===== src/rtl/seqsig_gen.sv =====
`default_nettype none
// ============================================================================
// Module   : seqsig_gen (with sub-blocks shiftreg6, shiftreg4, shiftreg3)
// Purpose  : Periodic serial-sequence generator. Three independent circular
//            shift registers each emit a fixed bit pattern, MSB first, one
//            bit per clock. The patterns repeat forever.
// Ports    : clk  - clock; all state changes on its rising edge
//            rst  - synchronous active-high reset; reloads every pattern
//            q6   - serial output of the period-6 generator
//            q4   - serial output of the period-4 generator
//            q3   - serial output of the period-3 generator
// Revision : 1.0 - initial release
// ============================================================================

// ----------------------------------------------------------------------------
// shiftreg6 : period-6 circular shift register; q = sr[5]
// ----------------------------------------------------------------------------
module shiftreg6 #(
    parameter logic [5:0] PAT = 6'b100111
) (
    input  logic clk,
    input  logic rst,
    output logic q
);
    localparam int c_WIDTH = 6;

    logic [c_WIDTH-1:0] sr_q;
    logic [c_WIDTH-1:0] sr_d;

    // Rotate left: the bit just shown wraps to the bottom, so nothing decays.
    always_comb begin
        sr_d = {sr_q[c_WIDTH-2:0], sr_q[c_WIDTH-1]};
    end

    always_ff @(posedge clk) begin
        if (rst) begin
            sr_q <= PAT;
        end else begin
            sr_q <= sr_d;
        end
    end

    assign q = sr_q[c_WIDTH-1];
endmodule

// ----------------------------------------------------------------------------
// shiftreg4 : period-4 circular shift register; q = sr[3]
// ----------------------------------------------------------------------------
module shiftreg4 #(
    parameter logic [3:0] PAT = 4'b1101
) (
    input  logic clk,
    input  logic rst,
    output logic q
);
    localparam int c_WIDTH = 4;

    logic [c_WIDTH-1:0] sr_q;
    logic [c_WIDTH-1:0] sr_d;

    always_comb begin
        sr_d = {sr_q[c_WIDTH-2:0], sr_q[c_WIDTH-1]};
    end

    always_ff @(posedge clk) begin
        if (rst) begin
            sr_q <= PAT;
        end else begin
            sr_q <= sr_d;
        end
    end

    assign q = sr_q[c_WIDTH-1];
endmodule

// ----------------------------------------------------------------------------
// shiftreg3 : period-3 circular shift register; q = sr[2]
// ----------------------------------------------------------------------------
module shiftreg3 #(
    parameter logic [2:0] PAT = 3'b110
) (
    input  logic clk,
    input  logic rst,
    output logic q
);
    localparam int c_WIDTH = 3;

    logic [c_WIDTH-1:0] sr_q;
    logic [c_WIDTH-1:0] sr_d;

    always_comb begin
        sr_d = {sr_q[c_WIDTH-2:0], sr_q[c_WIDTH-1]};
    end

    always_ff @(posedge clk) begin
        if (rst) begin
            sr_q <= PAT;
        end else begin
            sr_q <= sr_d;
        end
    end

    assign q = sr_q[c_WIDTH-1];
endmodule

// ----------------------------------------------------------------------------
// seqsig_gen : top wrapper; the three generators share only clk and rst
// ----------------------------------------------------------------------------
module seqsig_gen #(
    parameter logic [5:0] PAT6 = 6'b100111,
    parameter logic [3:0] PAT4 = 4'b1101,
    parameter logic [2:0] PAT3 = 3'b110
) (
    input  logic clk,
    input  logic rst,
    output logic q6,
    output logic q4,
    output logic q3
);
    shiftreg6 #(.PAT(PAT6)) u_shiftreg6 (
        .clk (clk),
        .rst (rst),
        .q   (q6)
    );

    shiftreg4 #(.PAT(PAT4)) u_shiftreg4 (
        .clk (clk),
        .rst (rst),
        .q   (q4)
    );

    shiftreg3 #(.PAT(PAT3)) u_shiftreg3 (
        .clk (clk),
        .rst (rst),
        .q   (q3)
    );
endmodule

`default_nettype wire


===== config.mk =====
export PLATFORM = asap7
export DESIGN_NAME = seqsig_gen
export DESIGN_NICKNAME = d
export VERILOG_FILES = /design/src/rtl/seqsig_gen.sv
export SDC_FILE = /design/constraint.sdc
export NUM_CORES = 1
export LEC_CHECK = 0
export ABC_AREA = 1
export BUFFER_PORTS_ARGS = -buffer_cell BUFx3_ASAP7_75t_R
export CAP_MARGIN = 20
export CORE_AREA = 1 1 5.1 5.3
export CORNER = TC
export CTS_CLUSTER_DIAMETER = 10
export DETAILED_ROUTE_END_ITERATION = 12
export DIE_AREA = 0 0 6.1 6.3
export GPL_TIMING_DRIVEN = 0
export HOLD_SLACK_MARGIN = 2.0
export SLEW_MARGIN = 5
export SYNTH_ARGS = -nofsm -noshare
export SYNTH_HDL_FRONTEND = slang
export SYNTH_SLANG_ARGS = --single-unit

===== constraint.sdc =====
# times in ps, capacitances in fF
create_clock -name clk -period 260 [get_ports clk]
set_input_delay 13 -clock clk [delete_from_list [all_inputs] [get_ports clk]]
set_output_delay 13 -clock clk [all_outputs]
set_load 1 [all_outputs]

==> qor.txt, run 1 <==
outcome -> finished clean
GR Util All Layers -> 2.35%
Multi-input gate area -> 1.66 um^2
CTS H-tree lvls -> 1
vias in the first global route -> 253
ANT nets after route -> 0
worst-margin pin slew -> 36.7 ps
HP Start -> rst
register area -> 3.79 um^2
Starting Density -> 36.8%
synthesis-stage register bit count -> 13
Worst Setup Slack, final -> 111 ps
die height -> 6.30 um
min Tclk post-route -> 149 ps
# DRC -> 0
Top FF cell, synth -> DFFHQNx1
die span in x -> 6.10 um
CP Launch Type -> register
unrepaired setup endpoints after global routing -> no
Num CTS Buffers -> 3
Synth Area per Inst -> 0.195 um^2
share of post-route cells with drive strength above 1 -> 50.0%
drt via density -> 3.39
Layout area overhead -> 26.1%
DPL Wire Length -> 44.4 um
most frequent cell after synthesis -> DFFHQNx1
synthesized cell area -> 6.04 um^2
maximum net fanout on the critical path -> 2
worst setup path class -> reg2out
Cell variety after synth -> 6
Net count, final -> 43
worst clock skew -> 0.209 ps
first-pass GRT wire length -> 100 um
top cells by count, synth -> 13 x DFFHQNx1, 9 x NAND2x2, 4 x NOR2x1
area leader, netlist -> DFFHQNx1
Max-slew headroom -> 88.5%
WL/cell -> 0.814 um
IO Port Bufs -> 3
GRT M4 Usage -> 2.18%
Hold-fix buffers, CTS -> 2
DR iter-0 viols -> 0
via count -> 237
total routed wirelength -> 57 um
Worst Path Arrival -> 137 ps
top-level I/O count -> 5
Die ar. -> 38.4 um^2
Max IR drop VDD -> 3490 uV
GRT busiest layer -> M2
Req. time, crit path -> 247 ps
Max-Cap Viols -> 0
grt M2 use -> 4.13%
syn_nets -> 33
GPL Wtd Cong -> 0.457
CP Capture Type -> output pin
register area share after synthesis -> 62.8%
cell total after placement -> 64
setup violators final -> 0
TritonCTS clock tree -> done
CTS Buffer Depth -> 2
post_cts resized -> 0
CTS root buffer -> BUFx2
RR Startpoint -> u_shiftreg4.sr_q[3]$_SDFF_PP1_
synthesized instance count -> 31
clock latency at the later pin of the worst-skew pair -> 40 ps
M3 Use GR -> 3.91%
Yosys top cell area share -> 62.8%
TNS Setup -> 0 ps
Worst-path clk slew -> 22 ps
synth top area cells -> DFFHQNx1 63%, NAND2x2 22%, NOR2x1 5.8%
P_leak -> 5.85 nW
total number of yosys warnings -> 1
HP Class -> in2reg
final hold vios -> 0
core area -> 16.4 um^2
fin crit share -> 57.5%
maximum clock rate -> 6.69 GHz
Pins Over Slew Limit -> 0
largest net degree at the start of global routing -> 10
row count -> 15
Sink Count -> 13
FFs w/ async S/R, synth -> 0%
grt ovf -> 0
FILL cells -> 89
Detailed Routing Iterations Pass 1 -> 1
Finished Layout Cells -> 70
Worst Setup SP -> u_shiftreg4.sr_q[3]$_SDFF_PP1_
Setup Fix Bufs, Post-CTS -> 0
pwr dens -> 13,900 mW/mm^2
worst slack at placement -> 157 ps
number of diodes -> 0
==> cells in the final DEF (no fill, tap or decap) <==
cell type / count
DFFHQNx1: 13
NAND2x2: 9
BUFx2: 6
NOR2x1: 4
INVx1: 3
BUFx3: 3
BUFx12f: 1
INVx11: 1
==> worst paths after layout <==
kind / slack, ps / cells past startpoint / to
max reg2reg: 168 / 1 / u_shiftreg4.sr_q[0]$_SDFF_PP1_
min reg2reg: 49 / 1 / u_shiftreg6.sr_q[4]$_SDFF_PP0_
max: 111 / 2 / q4
min: 10 / 4 / u_shiftreg6.sr_q[5]$_SDFF_PP1_
==> stage by stage <==
stage / cell area (um^2) / total power [mW] / hold WS [ps] / util, %
after detailed placement: 7.17 / 0.0740 / 27.1 / 43.7
final: 7.61 / 0.106 / 10.2 / 46.4
after global placement: 7.17 / 0.0738 / 26.9 / 43.7
after floorplan: 6.04 / 0.0723 / 26.0 / -
after global routing: 7.61 / 0.109 / 8.77 / 46.4
after CTS: 7.61 / 0.106 / 9.46 / 46.4
==> layout make-up <==
cell class	instances	share of cell area (%)
timing repair buffer	5	5.36
clock buffer	4	3.83
inverter	4	4.21
sequential	13	49.8
tap	30	11.5
multi-input combinational	13	21.8
buffer	1	3.45
==> layer usage <==
layer	vias to the layer above	routed length [um]	share of wire, %
M3	8	25	44
M5	0	2	3.5
M1	105	-	-
M4	6	6	11
M7	-	0	0
M2	118	22	39
M6	0	0	0
==> flip-flops by register name (all words and copies together) (netlist names) <==
name and cells:
u_shiftreg3.sr_q 3, u_shiftreg4.sr_q 4, u_shiftreg6.sr_q 6
==> critical path, stage by stage, from the launching register on <==
cell and delay, ps:
DFFHQNx1 65, INVx1 12, BUFx3 19
==> power by group <==
part | total [mW] | internal, mW | switching [mW]
clock | 0.0334 | 0.0156 | 0.0178
combinational | 0.00872 | 0.00428 | 0.00444
sequential | 0.0636 | 0.0611 | 0.00241
==> cells by family after synthesis <==
group,count (synthesis),synth area share [%]
DFF,13,62.8
and+or+nand+nor,13,27.5
buffers and inverters,5,9.66
(Power assumes the default switching activity.)
==> run 2: changes to the inputs <==
clock period = 150 ps   (was 260 ps; I/O delays follow)
==> qor.txt, run 2 (synthesized netlist as in run 1, its figures left out) <==
Layout area overhead -> 27.5%
Worst Setup Slack, final -> 6.88 ps
Die ar. -> 38.4 um^2
Sink Count -> 13
number of diodes -> 0
die span in x -> 6.10 um
final hold vios -> 0
CP Capture Type -> output pin
maximum clock rate -> 6.99 GHz
grt ovf -> 0
outcome -> finished clean
Max-Cap Viols -> 0
Net count, final -> 44
Req. time, crit path -> 143 ps
CTS H-tree lvls -> 1
ANT nets after route -> 0
IO Port Bufs -> 3
top-level I/O count -> 5
Max IR drop VDD -> 6050 uV
Num CTS Buffers -> 3
unrepaired setup endpoints after global routing -> no
P_leak -> 6.00 nW
TritonCTS clock tree -> done
post_cts resized -> 0
commonest non-fill, non-tap cell in the layout -> DFFHQNx1
Worst Path Arrival -> 136 ps
Hold Path Sink -> u_shiftreg4.sr_q[2]$_SDFF_PP1_
setup violators final -> 0
worst setup path class -> reg2out
largest net degree at the start of global routing -> 10
CTS Buffer Depth -> 2
Pins Over Slew Limit -> 0
vias in the first global route -> 253
maximum net fanout on the critical path -> 2
M2 wire length -> 22 um
DR iter-0 viols -> 0
total routed wirelength -> 57 um
Max-slew headroom -> 88.8%
top sig layer -> M5
Starting Density -> 36.8%
CTS root buffer -> BUFx2
most frequent cells in the layout -> 13 x DFFHQNx1, 9 x NAND2x2, 6 x BUFx2
GR Util All Layers -> 2.35%
WL/cell -> 0.803 um
Hold Crit Depth -> 4
pwr dens -> 23,900 mW/mm^2
RR Startpoint -> u_shiftreg4.sr_q[3]$_SDFF_PP1_
drt via density -> 3.39
row count -> 15
FF-to-FF path depth -> 2
CP Launch Type -> register
worst-margin pin slew -> 35.8 ps
clock latency at the later pin of the worst-skew pair -> 40 ps
Reg-to-Reg End -> u_shiftreg4.sr_q[0]$_SDFF_PP1_
max reg flops -> 6
HP Start -> rst
WL M3 -> 25 um
worst slack at placement -> 52.5 ps
worst clock skew -> 0.209 ps
core area -> 16.4 um^2
TNS Setup -> 0 ps
DR WL M4 -> 6 um
min Tclk post-route -> 143 ps
first-pass GRT wire length -> 100 um
DPL Wire Length -> 44.4 um
# DRC -> 0
largest registers -> u_shiftreg6.sr_q (6), u_shiftreg4.sr_q (4), u_shiftreg3.sr_q (3)
via count -> 241
die height -> 6.30 um
GPL Wtd Cong -> 0.457
Reg2Reg Setup Slack -> 50 ps
fin crit share -> 95.4%
HP Class -> in2reg
Hold WS -> 4.68 ps
share of post-route cells with drive strength above 1 -> 51.2%
Detailed Routing Iterations Pass 1 -> 1
FILL cells -> 90
largest register by flop count -> u_shiftreg6.sr_q
Worst-path clk slew -> 22 ps
==> run 2: per-stage QoR <==
stage          power [mW]  utilization, %  instance area [um^2]  cells
4_1_cts             0.184            46.4                  7.61     70
5_1_grt             0.189            46.9                  7.70     71
3_5_place_dp        0.128            43.7                  7.17     64
2_1_floorplan       0.125               -                  6.04     31
6_report            0.184            46.9                  7.70     71
3_3_place_gp        0.128            43.7                  7.17     64
==> run 2: cell type report <==
| cell class | count | area, um^2 | area share [%] |
|---|---|---|---|
| well taps | 30 | 0.875 | 11.4 |
| inverters | 4 | 0.321 | 4.17 |
| flip-flops and latches | 13 | 3.79 | 49.2 |
| repair buffers | 6 | 0.496 | 6.44 |
| multi-input cells | 13 | 1.66 | 21.6 |
| clock buffers | 4 | 0.292 | 3.79 |
| plain buffers | 1 | 0.262 | 3.41 |
==> run 2: what timing repair did <==
action | in CTS | in global routing
hold buffers | 2 | 0
setup buffers | 0 | 1
setup endpoints to repair | 0 | 1
endpoints found under the hold margin | 13 | 0
==> run 2: routing by layer <==
| layer | track usage [%] | up-vias |
|---|---|---|
| M2 | 4.13 | 120 |
| M4 | 2.18 | 6 |
| M7 | 0 | - |
| M6 | 0 | 0 |
| M1 | - | 107 |
| M5 | 1.63 | 0 |
| M3 | 3.91 | 8 |
==> run 2: critical path: stages, from the launching register on <==
cell	delay [ps]
DFFHQNx1	64
INVx1	12
BUFx3	19
==> run 2: worst max path at each step <==
stage                                   start                        endpoint  slack, ps  depth (start not counted)
6_report       u_shiftreg6.sr_q[5]$_SDFF_PP1_                              q6          7                          2
5_1_grt        u_shiftreg6.sr_q[5]$_SDFF_PP1_                              q6        0.2                          2
4_1_cts        u_shiftreg4.sr_q[3]$_SDFF_PP1_                              q4          4                          2
3_5_place_dp   u_shiftreg4.sr_q[3]$_SDFF_PP1_                              q4         52                          2
3_3_place_gp   u_shiftreg6.sr_q[5]$_SDFF_PP1_                              q6         54                          2
2_1_floorplan  u_shiftreg4.sr_q[3]$_SDFF_PP1_  u_shiftreg4.sr_q[0]$_SDFF_PP1_         58                          1
==> run 2: power breakdown <==
part           switching [mW]  internal (mW)
registers             0.00399          0.106
logic                 0.00798        0.00781
clock network          0.0309         0.0270
==> run 3: changes to the inputs <==
SYNTH_HIERARCHICAL = 1   (was not set)
SYNTH_MINIMUM_KEEP_SIZE = 0   (was not set)
==> qor.txt, run 3 <==
outcome -> finished clean
max reg flops -> 6
TritonCTS clock tree -> done
unrepaired setup endpoints after global routing -> no
drt via density -> 3.53
Worst Path Arrival -> 137 ps
FFs w/ async S/R, synth -> 0%
commonest non-fill, non-tap cell in the layout -> DFFHQNx1
Req. time, crit path -> 143 ps
Synth Area per Inst -> 0.182 um^2
largest register by flop count -> u_shiftreg6/sr_q
post_cts resized -> 0
synthesis-stage register bit count -> 13
Max-slew headroom -> 87.7%
internal power -> 139 uW
CTS H-tree lvls -> 1
largest registers -> u_shiftreg6/sr_q (6), u_shiftreg4/sr_q (4), u_shiftreg3/sr_q (3)
Max IR drop VDD -> 3790 uV
total routed wirelength -> 65 um
IO Port Bufs -> 4
Hold WS -> 3.40 ps
Cell variety after synth -> 7
total power -> 183 uW
Worst-path clk slew -> 23 ps
CP Capture Type -> output pin
WL/cell -> 0.903 um
synthesized instance count -> 32
maximum net fanout on the critical path -> 2
top cells by count, synth -> 13 x DFFHQNx1, 9 x NAND2x2, 4 x NOR2x1
register area -> 3.79 um^2
ANT nets after route -> 0
M2 wire length -> 23 um
min Tclk post-route -> 144 ps
CTS root buffer -> BUFx2
TNS Setup -> 0 ps
worst setup path class -> reg2out
pwr dens -> 24,400 mW/mm^2
sequential power share -> 60.0%
largest net degree at the start of global routing -> 8
GR Util All Layers -> 2.60%
syn_nets -> 34
WL M3 -> 35 um
Yosys top cell area share -> 65.0%
top-level I/O count -> 5
# DRC -> 0
Max-Cap Viols -> 0
Pins Over Slew Limit -> 0
Sink Count -> 13
Layout area overhead -> 28.8%
Starting Density -> 35.6%
via count -> 254
clock latency at the later pin of the worst-skew pair -> 41 ps
Net count, final -> 45
DR iter-0 viols -> 1
most frequent cells in the layout -> 13 x DFFHQNx1, 9 x NAND2x2, 5 x BUFx2, 5 x BUFx3, 4 x NOR2x1
worst clock skew -> 2.35 ps
row count -> 15
setup violators final -> 0
die span in x -> 6.10 um
Switch Pwr -> 44.1 uW
HP Class -> in2reg
register area share after synthesis -> 65.0%
clock power share -> 32.4%
total number of yosys warnings -> 35
top sig layer -> M5
Multi-input gate area -> 1.66 um^2
synthesized cell area -> 5.83 um^2
vias in the first global route -> 294
worst-margin pin slew -> 39.3 ps
Die ar. -> 38.4 um^2
area leader, netlist -> DFFHQNx1
CTS Buffer Depth -> 2
maximum clock rate -> 6.93 GHz
Num CTS Buffers -> 3
logic gate share of total power -> 7.6%
number of diodes -> 0
FILL cells -> 90
most frequent cell after synthesis -> DFFHQNx1
Sw Ratio -> 24.1%
fin crit share -> 96.2%
CP Launch Type -> register
DR WL M4 -> 4 um
DPL Wire Length -> 50.9 um
core area -> 16.4 um^2
Top FF cell, synth -> DFFHQNx1
grt ovf -> 0
final hold vios -> 0
GPL Wtd Cong -> 0.458
die height -> 6.30 um
share of post-route cells with drive strength above 1 -> 52.4%
Detailed Routing Iterations Pass 1 -> 2
first-pass GRT wire length -> 114 um
P_leak -> 5.63 nW
synth top area cells -> DFFHQNx1 65%, NAND2x2 23%, NOR2x1 6.0%
## run 3: cell count changes after synthesis, sizes merged
cell and change:
BUF -1, INV +2
## run 3: critical path, stage by stage, from the launching register on
cell	delay, ps
DFFHQNx1	64
INVx1	12
BUFx3	19
## run 3: final cells by class
class                           instances  area share, %
Sequential cell                        13           50.5
Multi-Input combinational cell         13           22.1
Tap cell                               30           11.7
Timing Repair Buffer                    6           6.80
Inverter                                6           5.05
Clock buffer                            4           3.88
## run 3: through the flow
| step | area, um^2 | cells | setup WS, ps | utilization (%) |
|---|---|---|---|---|
| 2_1_floorplan | 5.83 | 32 | 57.5 | - |
| 3_3_place_gp | 7.06 | 66 | 54.0 | 43.0 |
| 3_5_place_dp | 7.06 | 66 | 53.7 | 43.0 |
| 4_1_cts | 7.42 | 71 | 4.33 | 45.2 |
| 5_1_grt | 7.51 | 72 | 0.421 | 45.8 |
| 6_report | 7.51 | 72 | 5.67 | 45.8 |
## run 3: logic make-up after synthesis
family        Yosys count  share of synthesized area, %
buf+inv                 6                          6.50
flops                  13                          65.0
simple gates           13                          28.5
## run 3: power groups by stage
stage	Sequential, mW	Clock [mW]	Combinational, mW
after floorplan	0.114	0	0.00840
after global placement	0.114	0	0.0127
after detailed placement	0.114	0	0.0131
after CTS	0.110	0.0605	0.0135
after global routing	0.110	0.0628	0.0147
final	0.110	0.0593	0.0140
## run 3: path summary, 6_finish.rpt
kind | depth (start not counted) | slack, ps | start | to
setup / recovery | 2 | 6 | u_shiftreg6/sr_q[5]$_SDFF_PP1_ | q6
hold / removal | 3 | 3 | rst | u_shiftreg4/sr_q[1]$_SDFF_PP0_
setup reg to reg | 2 | 49 | u_shiftreg4/sr_q[3]$_SDFF_PP1_ | u_shiftreg4/sr_q[0]$_SDFF_PP1_
hold reg to reg | 1 | 48 | u_shiftreg6/sr_q[3]$_SDFF_PP0_ | u_shiftreg6/sr_q[4]$_SDFF_PP0_
## run 3: layer usage
| layer | vias up | GRT usage, % |
|---|---|---|
| M5 | 0 | 2.39 |
| M2 | 129 | 4.12 |
| M6 | 0 | 0 |
| M3 | 9 | 4.88 |
| M4 | 7 | 1.49 |
| M7 | - | 0 |
| M1 | 109 | - |
## run 3: timing repair
item                       CTS  global route
hold buffers                 1             0
setup buffers                0             1
hold endpoints to repair    13             0
setup endpoints to repair    0             1
